Note: the PDK is modified. The flow below ran on IHP SG13G2 with a modified .lib file, in which the cells' delays, pin capacitances and power were randomly rescaled. The results are therefore not those of the original IHP SG13G2. The other PDK files (.lef, .gds, wire RC) are unchanged.

[src/rtl/fetch_unit.sv]
// Instruction fetch stage: PC register, IF/ID register and a start/run/halt FSM.
// Zero-cycle memory read; stall holds PC and IF/ID, redirects override stall and halt.
module fetch_unit #(
   parameter int          LAST_ADDR = 55,
   parameter logic [31:0] NOP_WORD  = 32'h0000_0000,
   parameter logic [5:0]  HALT_OPC  = 6'b111111
) (
   input  logic        reloj,
   input  logic        reset,
   input  logic        stall,
   input  logic        branch_taken,
   input  logic [5:0]  branch_target,
   input  logic        jump,
   input  logic [5:0]  jump_target,
   input  logic [31:0] inst_data,
   output logic [5:0]  inst_addr,
   output logic [31:0] instr_out,
   output logic [5:0]  pc_plus1,
   output logic        valid,
   output logic        halted,
   output logic        addr_err
);

   localparam logic [5:0] LAST = 6'(LAST_ADDR);

   typedef enum logic [1:0] {
      ARRANQUE,
      CORRIENDO,
      DETENIDO
   } state_t;

   state_t      state_q;
   logic [5:0]  pc_q;
   logic [5:0]  pc_plus1_q;
   logic [31:0] instr_q;
   logic        valid_q;
   logic        halted_q;
   logic        addr_err_q;

   logic [5:0]  pc_seq_d;
   logic [5:0]  redir_tgt_d;
   logic        redir_d;
   logic        redir_bad_d;
   logic        is_halt_d;

   // Branch outranks jump; an out-of-range target falls back to address 0.
   always_comb begin
      pc_seq_d    = (pc_q == LAST) ? 6'd0 : pc_q + 6'd1;
      redir_d     = branch_taken | jump;
      redir_tgt_d = branch_taken ? branch_target : jump_target;
      redir_bad_d = redir_d && (redir_tgt_d > LAST);
      is_halt_d   = (inst_data[31:26] == HALT_OPC);
   end

   always_ff @(posedge reloj or negedge reset) begin
      if (!reset) begin
         state_q    <= ARRANQUE;
         pc_q       <= 6'd0;
         pc_plus1_q <= 6'd0;
         instr_q    <= NOP_WORD;
         valid_q    <= 1'b0;
         halted_q   <= 1'b0;
         addr_err_q <= 1'b0;
      end else begin
         case (state_q)
            ARRANQUE: begin
               pc_q    <= 6'd0;
               instr_q <= NOP_WORD;
               valid_q <= 1'b0;
               state_q <= CORRIENDO;
            end
            CORRIENDO: begin
               if (redir_d) begin
                  pc_q    <= redir_bad_d ? 6'd0 : redir_tgt_d;
                  instr_q <= NOP_WORD;
                  valid_q <= 1'b0;
                  if (redir_bad_d) begin
                     addr_err_q <= 1'b1;
                  end
               end else if (!stall) begin
                  instr_q    <= inst_data;
                  pc_plus1_q <= pc_seq_d;
                  valid_q    <= 1'b1;
                  // A latched halt word freezes the PC on its own address.
                  if (is_halt_d) begin
                     state_q  <= DETENIDO;
                     halted_q <= 1'b1;
                  end else begin
                     pc_q <= pc_seq_d;
                  end
               end
            end
            DETENIDO: begin
               instr_q <= NOP_WORD;
               valid_q <= 1'b0;
            end
            default: begin
               state_q <= ARRANQUE;
            end
         endcase
      end
   end

   assign inst_addr = pc_q;
   assign instr_out = instr_q;
   assign pc_plus1  = pc_plus1_q;
   assign valid     = valid_q;
   assign halted    = halted_q;
   assign addr_err  = addr_err_q;

endmodule

[config.mk]
export PLATFORM = ihp-sg13g2
export DESIGN_NAME = fetch_unit
export DESIGN_NICKNAME = d
export VERILOG_FILES = /design/src/rtl/fetch_unit.sv
export SDC_FILE = /design/constraint.sdc
export NUM_CORES = 1
export LEC_CHECK = 0
export ABC_CLOCK_PERIOD_IN_PS = 1300
export CELL_PAD_IN_SITES_DETAIL_PLACEMENT = 0
export CELL_PAD_IN_SITES_GLOBAL_PLACEMENT = 2
export CORE_MARGIN = 30
export CORE_UTILIZATION = 41
export DETAILED_ROUTE_END_ITERATION = 16
export DONT_BUFFER_PORTS = 1
export GPL_ROUTABILITY_DRIVEN = 0
export LIB_FILES = /design/modified/sg13g2_stdcell_typ_1p20V_25C.lib
export PLACE_DENSITY = 0.91
export SETUP_SLACK_MARGIN = 0.1
export SYNTH_ARGS = -nofsm -noshare
export SYNTH_HDL_FRONTEND = slang
export SYNTH_SLANG_ARGS = --single-unit
[constraint.sdc]
create_clock -name reloj -period 1.3 [get_ports reloj]
set_clock_uncertainty 0.15 [all_clocks]
set_input_delay 0 -clock reloj [delete_from_list [all_inputs] [get_ports reloj]]
set_output_delay 0 -clock reloj [all_outputs]
set_load 0.03 [all_outputs]
[ihp-sg13g2_excerpts/config.mk]
# Some lines of ihp-sg13g2/config.mk
# A value set with ?= is a default, which the design's own settings replace.
export DONT_USE_CELLS += \
sg13g2_lgcp_1 \
sg13g2_sighold \
sg13g2_slgcp_1 \
sg13g2_dfrbp_2
export IO_PLACER_V ?= Metal2
export IO_PLACER_H ?= Metal3
export CORE_MARGIN ?= 17.5
export PLACE_DENSITY ?= 0.65
export MIN_ROUTING_LAYER    ?= Metal2
export MAX_ROUTING_LAYER    ?= Metal5
[ihp-sg13g2_excerpts/tech.lef]
# Some lines of ihp-sg13g2/lef/sg13g2_tech.lef
LAYER Metal1
  TYPE ROUTING ;
  DIRECTION HORIZONTAL ;
  PITCH 0.42 ;
  WIDTH 0.16 ;
END Metal1
LAYER Metal2
  TYPE ROUTING ;
  DIRECTION VERTICAL ;
  PITCH 0.48 ;
  WIDTH 0.20 ;
END Metal2
LAYER Metal3
  TYPE ROUTING ;
  DIRECTION HORIZONTAL ;
  PITCH 0.42 ;
  WIDTH 0.20 ;
END Metal3
LAYER Metal4
  TYPE ROUTING ;
  DIRECTION VERTICAL ;
  PITCH 0.48 ;
  WIDTH 0.20 ;
END Metal4
LAYER Metal5
  TYPE ROUTING ;
  DIRECTION HORIZONTAL ;
  PITCH 0.42 ;
  WIDTH 0.20 ;
END Metal5
# Some lines of ihp-sg13g2/lef/sg13g2_stdcell.lef
SITE CoreSite
  CLASS CORE ;
  SIZE 0.48 BY 3.78 ;
END CoreSite
[ihp-sg13g2_excerpts/setRC.tcl]
# Some lines of ihp-sg13g2/setRC.tcl
# Resistance in kohm and capacitance in pF, per um of wire. Final timing uses extracted values instead.
set_layer_rc -layer Metal2 -resistance 2.53519E-03 -capacitance 1.69121E-04
set_layer_rc -layer Metal3 -resistance 1.54329E-03 -capacitance 1.82832E-04
set_layer_rc -layer Metal4 -resistance 6.31424E-04 -capacitance 1.66454E-04
set_layer_rc -layer Metal5 -resistance 6.84051E-04 -capacitance 8.57431E-05
set_wire_rc -signal -resistance 2.07259E-03 -capacitance 1.73072E-04
set_wire_rc -clock -resistance 2.48603E-03 -capacitance 1.44812E-04
[ihp-sg13g2_excerpts/modified/cells.lib]
/* Modified .lib (not the original IHP SG13G2 values) */
/* An excerpt, not the whole library; the values are the modified ones that the flow read. Cells:
   for some kinds of gate, the type with the most instances after synthesis of run 1. It also covers
   part of the worst setup path after synthesis of run 1. Some of that path's arcs have their delay
   table, with only the index points near the path's slews and loads. Where several tables fit an
   arc's edges, the slowest sets its delay; tables that set no delay on this path are left out. The
   other tables are samples, cut to their first index points. Other cells, attributes and tables are
   omitted. */
/* /design/modified/sg13g2_stdcell_typ_1p20V_25C.lib (modified) */
library (sg13g2_stdcell_typ_1p20V_25C) {
  delay_model : table_lookup;
  capacitive_load_unit (1,pf);
  leakage_power_unit : "1pW";
  time_unit : "1ns";
  voltage_unit : "1V";
  input_threshold_pct_fall : 50;
  input_threshold_pct_rise : 50;
  nom_voltage : 1.2;
  output_threshold_pct_fall : 50;
  output_threshold_pct_rise : 50;
  slew_lower_threshold_pct_fall : 20;
  slew_lower_threshold_pct_rise : 20;
  slew_upper_threshold_pct_fall : 80;
  slew_upper_threshold_pct_rise : 80;
  power_lut_template (POWER_7x7ds1) {
    variable_1 : input_transition_time;
    variable_2 : total_output_net_capacitance;
  }
  lu_table_template (TIMING_DELAY_7x7ds1) {
    variable_1 : input_net_transition;
    variable_2 : total_output_net_capacitance;
  }
  power_lut_template (passive_POWER_7x1ds1) {
    variable_1 : input_transition_time;
  }
  cell (sg13g2_a221oi_1) {
    area : 14.5152;
    pin (Y) {
      direction : "output";
      function : "!((A1*A2)+(B1*B2)+C1)";
      timing () {
        related_pin : "A2";
        timing_sense : negative_unate;
        timing_type : combinational;
        when : "(A1 * !B1 * !B2 * !C1)";
        cell_fall (TIMING_DELAY_7x7ds1) {
          index_1 ("0.174, 0.3294");
          index_2 ("0.001, 0.0234");
          values ( \
            "0.132247, 0.266768", \
            "0.174352, 0.333048" \
          );
        }
      }
    }
    pin (A1) {
      direction : "input";
      capacitance : 0.00308521;
      rise_capacitance : 0.0030589;
      fall_capacitance : 0.00311152;
    }
    pin (A2) {
      direction : "input";
      capacitance : 0.00312257;
      rise_capacitance : 0.00317279;
      fall_capacitance : 0.00307236;
    }
    pin (B1) {
      direction : "input";
      capacitance : 0.00304151;
      rise_capacitance : 0.00303286;
      fall_capacitance : 0.00305016;
    }
    pin (B2) {
      direction : "input";
      capacitance : 0.00314141;
      rise_capacitance : 0.00320866;
      fall_capacitance : 0.00307418;
    }
    pin (C1) {
      direction : "input";
      capacitance : 0.00297014;
      rise_capacitance : 0.0030507;
      fall_capacitance : 0.00288957;
    }
  }
  cell (sg13g2_a22oi_1) {
    area : 10.8486;
    cell_leakage_power : 213.852;
    pin (Y) {
      direction : "output";
      function : "!((A1*A2)+(B1*B2))";
      internal_power () {
        related_pin : "B2";
        rise_power (POWER_7x7ds1) {
          index_1 ("0.0186, 0.0966, 0.174");
          index_2 ("0.001, 0.0234");
          values ( \
            "0.00222541, 0.00243555", \
            "0.00199767, 0.00224109", \
            "0.00204274, 0.0022244" \
          );
        }
      }
    }
    pin (A1) {
      direction : "input";
      capacitance : 0.00322775;
      rise_capacitance : 0.00320379;
      fall_capacitance : 0.00325172;
    }
    pin (A2) {
      direction : "input";
      capacitance : 0.00321952;
      rise_capacitance : 0.00327294;
      fall_capacitance : 0.0031661;
    }
    pin (B1) {
      direction : "input";
      capacitance : 0.00315938;
      rise_capacitance : 0.00330205;
      fall_capacitance : 0.00301673;
    }
    pin (B2) {
      direction : "input";
      capacitance : 0.00313601;
      rise_capacitance : 0.00320194;
      fall_capacitance : 0.00307008;
    }
  }
  cell (sg13g2_and4_1) {
    area : 14.5152;
    cell_leakage_power : 236.978;
    pin (X) {
      direction : "output";
      function : "(A*B*C*D)";
      timing () {
        related_pin : "A";
        timing_sense : positive_unate;
        timing_type : combinational;
        cell_rise (TIMING_DELAY_7x7ds1) {
          index_1 ("0.0186, 0.0966, 0.174");
          index_2 ("0.001, 0.0234");
          values ( \
            "0.0967155, 0.167152", \
            "0.122281, 0.193301", \
            "0.143161, 0.214961" \
          );
        }
      }
    }
    pin (A) {
      direction : "input";
      capacitance : 0.00248826;
      rise_capacitance : 0.00247422;
      fall_capacitance : 0.0025023;
    }
    pin (B) {
      direction : "input";
      capacitance : 0.00262058;
      rise_capacitance : 0.00265677;
      fall_capacitance : 0.00258438;
    }
    pin (C) {
      direction : "input";
      capacitance : 0.00261575;
      rise_capacitance : 0.00266172;
      fall_capacitance : 0.00256978;
    }
    pin (D) {
      direction : "input";
      capacitance : 0.00262411;
      rise_capacitance : 0.00267999;
      fall_capacitance : 0.00256822;
    }
  }
  cell (sg13g2_buf_2) {
    area : 9.072;
    cell_leakage_power : 230.562;
    pin (X) {
      direction : "output";
      function : "A";
      timing () {
        related_pin : "A";
        timing_sense : positive_unate;
        timing_type : combinational;
        cell_rise (TIMING_DELAY_7x7ds1) {
          index_1 ("0.0186, 0.0966, 0.174");
          index_2 ("0.001, 0.0468, 0.078");
          values ( \
            "0.0476581, 0.107272, 0.144472", \
            "0.0794821, 0.140015, 0.177174", \
            "0.100073, 0.161865, 0.199081" \
          );
        }
      }
    }
    pin (A) {
      direction : "input";
      capacitance : 0.00298596;
      rise_capacitance : 0.00303582;
      fall_capacitance : 0.00293609;
    }
  }
  cell (sg13g2_dfrbpq_1) {
    area : 48.9888;
    cell_leakage_power : 678.986;
    pin (Q) {
      direction : "output";
      function : "IQ";
      timing () {
        related_pin : "CLK";
        timing_sense : non_unate;
        timing_type : rising_edge;
        cell_fall (TIMING_DELAY_7x7ds1) {
          index_1 ("0.0186, 0.0966");
          index_2 ("0.001, 0.0234, 0.039");
          values ( \
            "0.0971996, 0.131744, 0.153551", \
            "0.120893, 0.155517, 0.17741" \
          );
        }
      }
    }
    pin (CLK) {
      direction : "input";
      capacitance : 0.00229883;
      rise_capacitance : 0.00246456;
      fall_capacitance : 0.00210549;
      internal_power () {
        rise_power (passive_POWER_7x1ds1) {
          index_1 ("0.0186, 0.0966");
          values ( \
            "0.00839557, 0.00810198" \
          );
        }
      }
    }
    pin (D) {
      direction : "input";
      capacitance : 0.00117828;
      rise_capacitance : 0.00116991;
      fall_capacitance : 0.00118667;
    }
    pin (RESET_B) {
      direction : "input";
      capacitance : 0.00422193;
      rise_capacitance : 0.00423017;
      fall_capacitance : 0.00421506;
    }
    ff (IQ,IQN) {
      clear : "RESET_B'";
      clocked_on : "CLK";
      next_state : "D";
    }
  }
  cell (sg13g2_inv_1) {
    area : 5.4432;
    cell_leakage_power : 68.0435;
    pin (Y) {
      direction : "output";
      function : "!(A)";
      timing () {
        related_pin : "A";
        timing_sense : negative_unate;
        timing_type : combinational;
        cell_rise (TIMING_DELAY_7x7ds1) {
          index_1 ("0.0186, 0.0966, 0.174");
          index_2 ("0.001, 0.0234, 0.039");
          values ( \
            "0.0158348, 0.0653706, 0.0986655", \
            "0.0306717, 0.0980818, 0.132703", \
            "0.0380837, 0.123993, 0.162652" \
          );
        }
      }
      internal_power () {
        related_pin : "A";
        rise_power (POWER_7x7ds1) {
          index_1 ("0.0186, 0.0966");
          index_2 ("0.001, 0.0234");
          values ( \
            "0.00163984, 0.00210873", \
            "0.00163935, 0.00184772" \
          );
        }
      }
    }
    pin (A) {
      direction : "input";
      capacitance : 0.00309685;
      rise_capacitance : 0.00315274;
      fall_capacitance : 0.00304097;
    }
  }
  cell (sg13g2_mux2_1) {
    area : 18.144;
    cell_leakage_power : 295.607;
    pin (X) {
      direction : "output";
      function : "(!S*A0)+(S*A1)";
      timing () {
        related_pin : "A0";
        timing_sense : positive_unate;
        timing_type : combinational;
        cell_rise (TIMING_DELAY_7x7ds1) {
          index_1 ("0.0186, 0.0966, 0.174");
          index_2 ("0.001, 0.0234, 0.039");
          values ( \
            "0.0528785, 0.100146, 0.129856", \
            "0.0766482, 0.124138, 0.153913", \
            "0.0928234, 0.140911, 0.170782" \
          );
        }
      }
    }
    pin (A0) {
      direction : "input";
      capacitance : 0.00314202;
      rise_capacitance : 0.00319;
      fall_capacitance : 0.00309403;
    }
    pin (A1) {
      direction : "input";
      capacitance : 0.00325961;
      rise_capacitance : 0.0033074;
      fall_capacitance : 0.00321182;
    }
    pin (S) {
      direction : "input";
      capacitance : 0.00570685;
      rise_capacitance : 0.00575915;
      fall_capacitance : 0.00565455;
    }
  }
  cell (sg13g2_nand2_1) {
    area : 7.2576;
    cell_leakage_power : 134.868;
    pin (Y) {
      direction : "output";
      function : "!(A*B)";
    }
    pin (A) {
      direction : "input";
      capacitance : 0.00268391;
      rise_capacitance : 0.00272271;
      fall_capacitance : 0.00264512;
    }
    pin (B) {
      direction : "input";
      capacitance : 0.00276965;
      rise_capacitance : 0.00287931;
      fall_capacitance : 0.00265999;
    }
  }
  cell (sg13g2_nand2b_1) {
    area : 9.072;
    pin (Y) {
      direction : "output";
      function : "!(!A_N*B)";
      timing () {
        related_pin : "A_N";
        timing_sense : positive_unate;
        timing_type : combinational;
        cell_fall (TIMING_DELAY_7x7ds1) {
          index_1 ("0.0186, 0.0966");
          index_2 ("0.001, 0.0234, 0.039");
          values ( \
            "0.0463612, 0.117428, 0.164846", \
            "0.070195, 0.1417, 0.189233" \
          );
        }
      }
    }
    pin (A_N) {
      direction : "input";
      capacitance : 0.00208523;
      rise_capacitance : 0.00211305;
      fall_capacitance : 0.0020574;
    }
    pin (B) {
      direction : "input";
      capacitance : 0.00281359;
      rise_capacitance : 0.00292365;
      fall_capacitance : 0.00270355;
    }
  }
  cell (sg13g2_nor2_1) {
    area : 7.2576;
    cell_leakage_power : 105.313;
    pin (Y) {
      direction : "output";
      function : "!(A+B)";
    }
    pin (A) {
      direction : "input";
      capacitance : 0.00346638;
      rise_capacitance : 0.00343389;
      fall_capacitance : 0.00349887;
    }
    pin (B) {
      direction : "input";
      capacitance : 0.00332773;
      rise_capacitance : 0.00341176;
      fall_capacitance : 0.00324369;
    }
  }
  cell (sg13g2_nor3_1) {
    area : 9.072;
    pin (Y) {
      direction : "output";
      function : "!(A+B+C)";
      timing () {
        related_pin : "C";
        timing_sense : negative_unate;
        timing_type : combinational;
        cell_rise (TIMING_DELAY_7x7ds1) {
          index_1 ("0.0186, 0.0966");
          index_2 ("0.001, 0.0234");
          values ( \
            "0.0340814, 0.15866", \
            "0.0495554, 0.176898" \
          );
        }
      }
    }
    pin (A) {
      direction : "input";
      capacitance : 0.00343252;
      rise_capacitance : 0.00338595;
      fall_capacitance : 0.00347907;
    }
    pin (B) {
      direction : "input";
      capacitance : 0.00344538;
      rise_capacitance : 0.00343442;
      fall_capacitance : 0.00345634;
    }
    pin (C) {
      direction : "input";
      capacitance : 0.00330459;
      rise_capacitance : 0.00339285;
      fall_capacitance : 0.00321633;
    }
  }
  cell (sg13g2_o21ai_1) {
    area : 9.072;
    cell_leakage_power : 158.3;
    pin (Y) {
      direction : "output";
      function : "!((A1+A2)*B1)";
      timing () {
        related_pin : "A1";
        timing_sense : negative_unate;
        timing_type : combinational;
        cell_rise (TIMING_DELAY_7x7ds1) {
          index_1 ("0.0186, 0.0966, 0.174");
          index_2 ("0.001, 0.0234, 0.039");
          values ( \
            "0.0541416, 0.181138, 0.268097", \
            "0.0772321, 0.207386, 0.294574", \
            "0.092246, 0.22985, 0.317357" \
          );
        }
      }
    }
    pin (A1) {
      direction : "input";
      capacitance : 0.00333783;
      rise_capacitance : 0.00342954;
      fall_capacitance : 0.00324613;
    }
    pin (A2) {
      direction : "input";
      capacitance : 0.00330719;
      rise_capacitance : 0.00349226;
      fall_capacitance : 0.00312212;
    }
    pin (B1) {
      direction : "input";
      capacitance : 0.00317753;
      rise_capacitance : 0.00326662;
      fall_capacitance : 0.00308844;
    }
  }
  cell (sg13g2_or2_1) {
    area : 9.072;
    cell_leakage_power : 212.556;
    pin (X) {
      direction : "output";
      function : "(A+B)";
      timing () {
        related_pin : "A";
        timing_sense : positive_unate;
        timing_type : combinational;
        cell_rise (TIMING_DELAY_7x7ds1) {
          index_1 ("0.0186, 0.0966");
          index_2 ("0.001, 0.0234, 0.039");
          values ( \
            "0.060876, 0.132128, 0.179036", \
            "0.101013, 0.17283, 0.219795" \
          );
        }
      }
    }
    pin (A) {
      direction : "input";
      capacitance : 0.00209844;
      rise_capacitance : 0.00209041;
      fall_capacitance : 0.00210646;
    }
    pin (B) {
      direction : "input";
      capacitance : 0.00195255;
      rise_capacitance : 0.00199662;
      fall_capacitance : 0.00190848;
    }
  }
  cell (sg13g2_xnor2_1) {
    area : 14.5152;
    cell_leakage_power : 245.406;
    pin (Y) {
      direction : "output";
      function : "!(A^B)";
      timing () {
        related_pin : "A";
        timing_sense : non_unate;
        timing_type : combinational;
        cell_rise (TIMING_DELAY_7x7ds1) {
          index_1 ("0.0186, 0.0966");
          index_2 ("0.001, 0.0234");
          values ( \
            "0.0576599, 0.1976", \
            "0.0868541, 0.231698" \
          );
        }
      }
    }
    pin (A) {
      direction : "input";
      capacitance : 0.00505961;
      rise_capacitance : 0.00508948;
      fall_capacitance : 0.00502974;
    }
    pin (B) {
      direction : "input";
      capacitance : 0.00457948;
      rise_capacitance : 0.00459865;
      fall_capacitance : 0.00456031;
    }
  }
}
# results with the modified .lib
The excerpt's cells in the synthesized netlist of run 1
- instances and area (cell ; number ; total area (µm²)):
    dfrbpq_1 ; 49 ; 2400.5
    a22oi_1 ; 39 ; 423.1
    inv_1 ; 35 ; 190.5
    o21ai_1 ; 12 ; 108.9
    nor2_1 ; 11 ; 79.8
    mux2_1 ; 10 ; 181.4
    nand2_1 ; 7 ; 50.8
    buf_2 ; 5 ; 45.4
    nand2b_1 ; 4 ; 36.3
    nor3_1 ; 4 ; 36.3
    and4_1 ; 2 ; 29.0
    a221oi_1 ; 1 ; 14.5
    xnor2_1 ; 1 ; 14.5
    or2_1 ; 1 ; 9.1
    types not in the excerpt (10) ; 24 ; 239.5
    all cells ; 205 ; 3859.6

Cell delays on the worst setup path before layout of run 1
OpenSTA, ideal clock, no wires.
- kind: register to register
- launch clock arrival: 0.0000 ns
- arc by arc (cell ; timing arc ; transitions ; slew at the input (ns) ; fanout ; output load (pF) ; cell delay (ns)):
    dfrbpq_1 ; CLK->Q ; rise->fall ; 0.0000 ; 5 ; 0.0150 ; 0.1132
    nand2b_1 ; A_N->Y ; fall->fall ; 0.0344 ; 4 ; 0.0137 ; 0.0915
    nor3_1 ; C->Y ; fall->rise ; 0.0684 ; 7 ; 0.0219 ; 0.1616
    a221oi_1 ; A2->Y ; rise->fall ; 0.1895 ; 1 ; 0.0057 ; 0.1653
    a21oi_2 ; B1->Y ; fall->rise ; 0.1176 ; 1 ; 0.0012 ; 0.0834
- arrival time: 0.6150 ns
- required time: 1.0695 ns
- setup slack: 0.4546 ns

# results with the modified .lib
==> results.sh, run 1 <==
export IMPL_antenna_found_initial=0
export IMPL_htreeDepth=3
export IMPL_period_needed_ns=1.124
export IMPL_avgSynthCellArea_um2=18.83
export IMPL_r2r_end="inst_addr[0]"
export IMPL_min_from="inst_data[26]"
export IMPL_dieArea_um2=24660
export IMPL_arrival_ns=1.09
export IMPL_diodes=0
export IMPL_hold_end="inst_addr[0]"
export IMPL_drv_fanout=0
export IMPL_cts_made_buffers=9
export IMPL_synth_seq_cells=49
export IMPL_io_pins=96
export IMPL_cp_num_buf_inv=4
export IMPL_grt_pass1_wl_mm=14.05
export IMPL_ys_seq_area_frac=0.6219
export IMPL_worstPathMaxFanout=8
export IMPL_yosys_area_top_type_share=0.6219
export IMPL_yosysTopAreaCell="dfrbpq_1"
export IMPL_dieWidth_um=157.0
export IMPL_finalMaxSlewViolations=0
export IMPL_avgRoutedWirePerCell_um=35.80
export IMPL_status="finished clean"
export IMPL_worstReg2RegStart="state_q[1]"
export IMPL_slowest_delay_ns=0.33
export IMPL_num_tap_cells=0
export IMPL_p_total_w=0.002801
export IMPL_setup_viol=0
export IMPL_cp_end_kind="flip-flop"
export IMPL_drc=0
export IMPL_ant_nets=0
export IMPL_start_util=0.4235
export IMPL_synthesis_area_um2=3861
export IMPL_worst_pin_slew_ns=0.2732
export IMPL_startpoint_type="input pin"
export IMPL_rsz0062_at_grt="false"
export IMPL_ys_warn_count=1
export IMPL_reg2reg_slack_ns=0.29
export IMPL_whs_path_depth=4
export IMPL_die_y_um=157.0
export IMPL_maxCapViolCount=0
export IMPL_gr_total_overflow=0
export IMPL_root_buffer="buf_4"
export IMPL_ir_worst_vdd_uv=4184
export IMPL_grt_max_degree=50
export IMPL_fin_tns_setup_ns=0
export IMPL_hold_path_class="in2reg"
export IMPL_p_per_area_nw_per_um2=561.2
export IMPL_layout_drive_gt1_share=0.06250
export IMPL_hold_viol=0
export IMPL_netlist_cell_type_count=24
export IMPL_numClockSinks=49
export IMPL_viasPerCell=6.330
export IMPL_drt_iter0_markers=139
export IMPL_r2r_cells=4
export IMPL_period_share=0.8644
export IMPL_num_rows=25
export IMPL_critical_path_top_delay_family="buffers and inverters"
export IMPL_synth_fp_nets=254
export IMPL_yosys_top_cells_area="dfrbpq_1 62%, a22oi_1 11%, inv_1 4.9%"
export IMPL_clock_path_buffers=2
export IMPL_routed_wl_mm=10.31
export IMPL_first_pass_iters=4
export IMPL_nets=332
export IMPL_syn2layout_area_growth_pct=29.28
export IMPL_path_cells="dlygate4sd3_1, buf_2, nor2_1, a21oi_1, nor2b_2, buf_1, a22oi_1, inv_1"
export IMPL_syn_inst=205
export IMPL_path_clk_slew_ns=0.04
export IMPL_required_ns=1.27
export IMPL_io_buffers=0
export IMPL_relSlewSlack=0.8911
export IMPL_via_count=1823
export IMPL_track_usage=0.05499
export IMPL_path_class="in2reg"
export IMPL_crit_slowest_cell="dlygate4sd3_1"
export IMPL_core_um2=9117
export IMPL_cts_tree="done"
export IMPL_place_hpwl_mm=7.287
export IMPL_clock_latency_ns=0.20
export IMPL_first_global_vias=1781
export IMPL_p_leak_nw=341.9
export IMPL_max_freq_mhz=889.9
-- layout make-up --
cell class | instances | area (um2)
clock buffers | 16 | 181.4
multi-input cells | 111 | 1181
repair buffers | 77 | 1038
flip-flops and latches | 49 | 2400
fillers | 486 | 4126
inverters | 35 | 190.5
-- per-layer routing --
layer / track usage / routed length, um / up-vias
Metal1: - / - / 915
Metal2: 0.1519 / 5925 / 857
Metal3: 0.07548 / 4098 / 48
Metal4: 0.001678 / 255 / 3
Metal5: 0 / 31 / -
-- cell usage after synthesis --
cell type / n
a21o_1: 1
buf_1: 3
o21ai_1: 12
mux2_1: 10
a21oi_2: 1
xnor2_1: 1
a221oi_1: 1
nand2b_1: 4
a22oi_1: 39
buf_4: 2
nand2_1: 7
nor3_1: 4
a21oi_1: 6
and2_1: 1
xor2_1: 1
buf_2: 5
dfrbpq_1: 49
or2_1: 1
nand3_1: 6
nor2b_1: 2
nand4_1: 1
inv_1: 35
nor2_1: 11
and4_1: 2
-- how the worst max path moves through the flow --
stage,from,endpoint,depth (start not counted)
after floorplan,state_q[1],inst_addr[0],4
after global placement,state_q[1],instr_out[26],7
after detailed placement,state_q[1],instr_out[26],7
after CTS,reset,pc_plus1[1],1
after global routing,branch_taken,instr_out[22],8
final,branch_taken,instr_out[20],8
-- flip-flops by register name, indices dropped and copies added, names as in the netlist --
| signal | count |
|---|---|
| state_q | 2 |
| addr_err | 1 |
| halted | 1 |
| inst_addr | 6 |
| valid | 1 |
| pc_plus1 | 6 |
| instr_out | 32 |
-- placed cells by master (no fill, tap or decap) --
| cell type | Yosys | final |
|---|---|---|
| nand2_1 | 7 | 7 |
| buf_1 | 3 | 27 |
| a21oi_2 | 1 | 1 |
| a221oi_1 | 1 | 1 |
| nor2b_1 | 2 | 1 |
| and4_1 | 2 | 2 |
| inv_1 | 35 | 35 |
| mux2_1 | 10 | 10 |
| nor2_1 | 11 | 10 |
| dlygate4sd3_1 | 0 | 51 |
| a22oi_1 | 39 | 39 |
| buf_2 | 5 | 5 |
| o21ai_1 | 12 | 12 |
| xor2_1 | 1 | 1 |
| nor2b_2 | 0 | 1 |
| nor3_1 | 4 | 4 |
| nor2_2 | 0 | 1 |
| nand4_1 | 1 | 1 |
| or2_1 | 1 | 1 |
| xnor2_1 | 1 | 1 |
| nand2b_1 | 4 | 4 |
| buf_4 | 2 | 10 |
| a21oi_1 | 6 | 6 |
| dfrbpq_1 | 49 | 49 |
| and2_1 | 1 | 1 |
| nand3_1 | 6 | 6 |
| a21o_1 | 1 | 1 |
-- timing repair --
item	4_1_cts	5_1_grt
hold buffers	51	0
setup endpoints to repair	0	32
gates resized for setup	0	7
hold endpoints to repair	98	0
setup buffers	0	2
-- stage by stage --
| step | utilization | instances | cell area [um2] | hold slack (ns) | worst slack [ns] |
|---|---|---|---|---|---|
| 6_report | 0.5475 | 288 | 4991 | 0.01258 | 0.1763 |
| 3_3_place_gp | 0.4253 | 210 | 3877 | -0.06791 | 0.2689 |
| 3_5_place_dp | 0.4253 | 210 | 3877 | -0.06937 | 0.2528 |
| 4_1_cts | 0.5365 | 277 | 4892 | 0.007805 | 0.1089 |
| 2_1_floorplan | - | 205 | 3861 | -0.08888 | 0.4546 |
| 5_1_grt | 0.5475 | 288 | 4991 | 0.01853 | 0.09089 |
-- report_power, final --
| part | switching [W] | internal [W] |
|---|---|---|
| Combinational | 0.000119 | 0.000177 |
| Clock | 0.000314 | 0.000363 |
| Sequential | 0.000182 | 0.00165 |
-- cell families (layout without fill, tap and decap cells) --
kind of cell	after synthesis	after routing	share of synthesized area
flops	49	49	0.6219
compound gates	60	60	0.1627
mux	10	10	0.04701
simple gates	39	39	0.08650
buf+inv	45	128	0.07428
xor+xnor	2	2	0.007522
-- worst register-to-register path, stage by stage (launching register included) --
cell and delay (ns):
dfrbpq_1 0.13, nand2b_1 0.12, nor3_1 0.23, a221oi_1 0.20, a21oi_2 0.09
Power figures use the tool's default switching activity.
==> inputs of run 2 (changes only) <==
Settings changed: CORE_MARGIN 30 to 24.
# results with the modified .lib
==> run 2 against run 1 <==
The run now ends with hold timing unresolved; global-route usage is 0.55 points higher; critical path depth is 3 lower; final area is 2.4% lower; fmax is 0.88% lower; power is 0.83% lower; critical endpoint is now inst_addr[1]; largest cell class unchanged; highest routed layer is now Metal4.
==> results.sh, run 2 (same netlist as run 1, synthesis figures left out) <==
export IMPL_drc=0
export IMPL_whs_path_depth=3
export IMPL_htreeDepth=3
export IMPL_io_buffers=0
export IMPL_max_freq_mhz=882.1
export IMPL_syn2layout_area_growth_pct=26.13
export IMPL_p_per_area_nw_per_um2=570.4
export IMPL_clock_latency_ns=0.19
export IMPL_p_total_w=0.002778
export IMPL_r2r_end="inst_addr[1]"
export IMPL_metal3_length_mm=3.795
export IMPL_cts_hold_buf=45
export IMPL_track_usage=0.06052
export IMPL_arrival_ns=1.10
export IMPL_period_share=0.8721
export IMPL_worst_pin_slew_ns=0.2674
export IMPL_final_common_cell="dfrbpq_1"
export IMPL_drt_iter0_markers=133
export IMPL_grt_pass1_wl_mm=13.70
export IMPL_worstReg2RegStart="state_q[1]"
export IMPL_status="finished with violations"
export IMPL_slowest_delay_ns=0.35
export IMPL_fin_tns_setup_ns=0
export IMPL_num_tap_cells=0
export IMPL_via_count=1808
export IMPL_layout_drive_gt1_share=0.06909
export IMPL_worstPathMaxFanout=5
export IMPL_p_leak_nw=350.8
export IMPL_drv_fanout=0
export IMPL_hold_viol=9
export IMPL_setup_viol=0
export IMPL_violations="hold timing"
export IMPL_cp_num_buf_inv=1
export IMPL_dieWidth_um=145.0
export IMPL_place_hpwl_mm=6.613
export IMPL_hold_path_class="in2reg"
export IMPL_required_ns=1.27
export IMPL_finalMaxSlewViolations=0
export IMPL_ant_nets=0
export IMPL_worst_path_stages=5
export IMPL_gr_total_overflow=0
export IMPL_hold_end="inst_addr[5]"
export IMPL_maxCapViolCount=0
export IMPL_diodes=0
export IMPL_root_buffer="buf_4"
export IMPL_nets=319
export IMPL_hold_slack_ns=-0.1576
export IMPL_rsz0062_at_grt="false"
export IMPL_first_global_vias=1725
export IMPL_start_util=0.4214
export IMPL_cp_end_kind="flip-flop"
export IMPL_path_cells="nand2b_1, nor3_2, a22oi_1, dlygate4sd3_1, o21ai_1"
export IMPL_startpoint_type="flip-flop"
export IMPL_cts_made_buffers=9
export IMPL_viasPerCell=6.575
export IMPL_reg2reg_slack_ns=0.17
export IMPL_largest_reg_flops=32
export IMPL_io_pins=96
export IMPL_avgRoutedWirePerCell_um=34.68
export IMPL_numClockSinks=49
export IMPL_num_rows=25
export IMPL_cts_tree="done"
export IMPL_die_y_um=145.0
export IMPL_antenna_found_initial=0
export IMPL_crit_slowest_cell="dlygate4sd3_1"
export IMPL_fin_util=0.5315
export IMPL_path_class="reg2reg"
export IMPL_layout_common_cells="49 x dfrbpq_1, 44 x dlygate4sd3_1, 39 x a22oi_1"
export IMPL_metal2Wirelength_mm=5.421
export IMPL_critical_path_top_delay_family="buffers and inverters"
export IMPL_dr_wl_metal4_um=320
export IMPL_placedCellCount=207
export IMPL_min_from="branch_taken"
export IMPL_path_clk_slew_ns=0.04
export IMPL_clock_path_buffers=2
export IMPL_dieArea_um2=21040
export IMPL_core_um2=9163
export IMPL_grt_max_degree=50
export IMPL_ir_worst_vdd_uv=7302
export IMPL_first_pass_iters=4
export IMPL_stdcell_count=275
export IMPL_period_needed_ns=1.134
export IMPL_relSlewSlack=0.8933
export IMPL_routed_wl_mm=9.537
export IMPL_r2r_cells=5
## run 2: final cells by class
cell class	count	area, um2
multi-input combinational	111	1196
clock buffer	16	181.4
fill	494	4293
sequential	49	2400
timing repair buffer	64	901.8
inverter	35	190.5
## run 2: repair_timing
item / in CTS / in global routing
setup endpoints to repair: 0 / 21
hold endpoints to repair: 92 / 9
resized for setup: 0 / 4
setup buffers: 0 / 0
## run 2: worst max path at each step
stage	startpoint	to	slack [ns]
4_1_cts	jump_target[3]	addr_err	0.11
3_3_place_gp	state_q[1]	instr_out[23]	0.26
3_5_place_dp	state_q[1]	instr_out[23]	0.23
6_report	state_q[1]	inst_addr[1]	0.17
2_1_floorplan	state_q[1]	inst_addr[0]	0.45
5_1_grt	state_q[0]	inst_addr[1]	0.11
## run 2: layer usage
metal,up-vias,share of wire,global-route usage
Metal1,890,-,-
Metal3,61,0.40,0.08169
Metal2,857,0.57,0.1714
Metal5,-,0,0
Metal4,0,0.034,0
## run 2: power breakdown
group          switching, W  total [W]  internal [W]
registers          0.000183    0.00183       0.00165
logic              0.000116   0.000279      0.000164
clock network      0.000307   0.000670      0.000362
## run 2: through the flow
stage | area, um2 | setup WS, ns
2_1_floorplan | 3861 | 0.4546
3_3_place_gp | 3890 | 0.2619
3_5_place_dp | 3890 | 0.2318
4_1_cts | 4806 | 0.1077
5_1_grt | 4870 | 0.1099
6_report | 4870 | 0.1663
## run 2: tightest hold or removal path: stages
cell	delay, ns
nor3_2	0.03
a22oi_1	0.08
o21ai_1	0.05
==> inputs of run 3 (changes only) <==
Settings changed: CORE_UTILIZATION 41 to 43, CTS_BUF_LIST from default to sg13g2_buf_4, PLACE_DENSITY 0.91 to 0.95, TNS_END_PERCENT from default to 100.
# results with the modified .lib
==> run 3 against run 2 <==
The flow now finishes without violations; critical path depth up 1; final cell count up 5.1%; global-route usage up 0.15 points; flip-flop and latch count unchanged; hold slack better by 0.17 ns; setup slack worse by 0.018 ns; sequential power about the same.
==> results.sh, run 3 (same netlist as run 1, synthesis figures left out) <==
export IMPL_num_tap_cells=0
export IMPL_dieArea_um2=20380
export IMPL_hold_end="inst_addr[0]"
export IMPL_r2r_cells=5
export IMPL_p_leak_nw=300.0
export IMPL_worst_pin_slew_ns=0.2049
export IMPL_period_needed_ns=1.151
export IMPL_start_util=0.4501
export IMPL_routed_wl_mm=9.354
export IMPL_numClockSinks=49
export IMPL_final_common_cell="dlygate4sd3_1"
export IMPL_min_from="branch_target[3]"
export IMPL_io_buffers=0
export IMPL_place_hpwl_mm=6.587
export IMPL_grt_max_degree=50
export IMPL_crit_start="branch_taken"
export IMPL_period_share=0.8858
export IMPL_ant_nets=0
export IMPL_whs_path_depth=4
export IMPL_syn2layout_area_growth_pct=30.64
export IMPL_cpMostUsedCell="dlygate4sd3_1"
export IMPL_htreeDepth=3
export IMPL_required_ns=1.26
export IMPL_clock_path_buffers=2
export IMPL_root_buffer="buf_4"
export IMPL_worstReg2RegStart="state_q[1]"
export IMPL_drt_iter0_markers=129
export IMPL_pwr_share_seq=0.665
export IMPL_nets=333
export IMPL_p_int_w=0.002144
export IMPL_fillers=455
export IMPL_layout_common_cells="53 x dlygate4sd3_1, 49 x dfrbpq_1, 42 x inv_1"
export IMPL_first_global_vias=1806
export IMPL_p_per_area_nw_per_um2=544.0
export IMPL_cts_made_buffers=9
export IMPL_crit_slowest_cell="dlygate4sd3_1"
export IMPL_path_class="in2reg"
export IMPL_gr_total_overflow=0
export IMPL_viasPerCell=6.166
export IMPL_hold_slack_ns=0.01087
export IMPL_p_clk_frac=0.224
export IMPL_worstPathMaxFanout=9
export IMPL_hold_path_class="in2reg"
export IMPL_drv_fanout=0
export IMPL_r2r_end="inst_addr[5]"
export IMPL_relSlewSlack=0.9183
export IMPL_ir_worst_vdd_uv=3869
export IMPL_track_usage=0.06202
export IMPL_core_um2=8578
export IMPL_via_count=1782
export IMPL_drc=0
export IMPL_die_y_um=142.8
export IMPL_arrival_ns=1.12
export IMPL_cp_num_buf_inv=2
export IMPL_multi_input_area_um2=1196
export IMPL_max_freq_mhz=868.4
export IMPL_reg2reg_slack_ns=0.17
export IMPL_slowest_delay_ns=0.39
export IMPL_rsz0062_at_grt="false"
export IMPL_register_area_um2=2400
export IMPL_cp_end_kind="flip-flop"
export IMPL_startpoint_type="input pin"
export IMPL_setup_viol=0
export IMPL_io_pins=96
export IMPL_p_total_w=0.002744
export IMPL_path_clk_slew_ns=0.04
export IMPL_cts_tree="done"
export IMPL_critical_path_top_delay_family="buffers and inverters"
export IMPL_dieWidth_um=142.8
export IMPL_avgRoutedWirePerCell_um=32.37
export IMPL_fin_tns_setup_ns=0
export IMPL_maxCapViolCount=0
export IMPL_clock_latency_ns=0.19
export IMPL_diodes=0
export IMPL_num_rows=24
export IMPL_switchingPower_w=0.0005999
export IMPL_finalMaxSlewViolations=0
export IMPL_first_pass_iters=4
export IMPL_antenna_found_initial=0
export IMPL_layout_drive_gt1_share=0.07266
export IMPL_comb_power_share=0.111
export IMPL_path_cells="dlygate4sd3_1, and4_1, nor3_2, dlygate4sd3_1, a22oi_1, o21ai_1"
export IMPL_netSwitchingFraction=0.2186
export IMPL_grt_pass1_wl_mm=13.46
export IMPL_status="finished clean"
export IMPL_hold_viol=0
export IMPL_largest_reg_flops=32
run 3: worst min-delay path: stages:
cell and delay (ns):
and4_1 0.07, nor3_2 0.08, a221oi_1 0.12, a21oi_2 0.05
run 3: power by group through the flow:
| stage | registers [W] | logic (W) | clock network [W] |
|---|---|---|---|
| 4_1_cts | 0.00183 | 0.000272 | 0.000634 |
| 3_3_place_gp | 0.00185 | 0.000149 | 0 |
| 5_1_grt | 0.00184 | 0.000334 | 0.000699 |
| 3_5_place_dp | 0.00185 | 0.000152 | 0 |
| 6_report | 0.00182 | 0.000305 | 0.000615 |
| 2_1_floorplan | 0.00181 | 0.000126 | 0 |
run 3: layout make-up:
type / instances / area share
Inverter: 35 / 0.03777
Sequential cell: 49 / 0.4759
Timing Repair Buffer: 78 / 0.2158
Clock buffer: 9 / 0.02590
Clock inverter: 7 / 0.007554
Multi-Input combinational cell: 111 / 0.2371
run 3: what timing repair did:
| action | in CTS | in global routing |
|---|---|---|
| hold endpoints to repair | 98 | 5 |
| endpoints found under the setup margin | 0 | 2 |
| hold buffers | 46 | 7 |
| gates resized for setup | 0 | 4 |
| setup buffers | 0 | 2 |
run 3: worst max-delay path by stage:
stage                         end  slack (ns)  cells past startpoint
finish               inst_addr[5]        0.15                      6
global route         inst_addr[5]        0.11                      5
CTS                  inst_addr[1]        0.11                      5
detailed placement  instr_out[11]        0.25                      7
global placement    instr_out[14]        0.30                      7
floorplan            inst_addr[0]        0.45                      4
run 3: per-layer routing:
layer	track usage	up-vias	routed length, um
Metal1	-	915	-
Metal5	0	-	0
Metal3	0.09442	37	3991
Metal2	0.1615	830	5187
Metal4	0	0	175
run 3: per-stage QoR:
| step | cell area, um2 | instances | utilization | setup slack (ns) |
|---|---|---|---|---|
| after floorplan | 3861 | 205 | - | 0.4546 |
| after global placement | 3914 | 210 | 0.4562 | 0.2997 |
| after detailed placement | 3914 | 210 | 0.4562 | 0.2516 |
| after CTS | 4834 | 272 | 0.5635 | 0.1147 |
| after global routing | 5044 | 289 | 0.5880 | 0.1071 |
| final | 5044 | 289 | 0.5880 | 0.1485 |
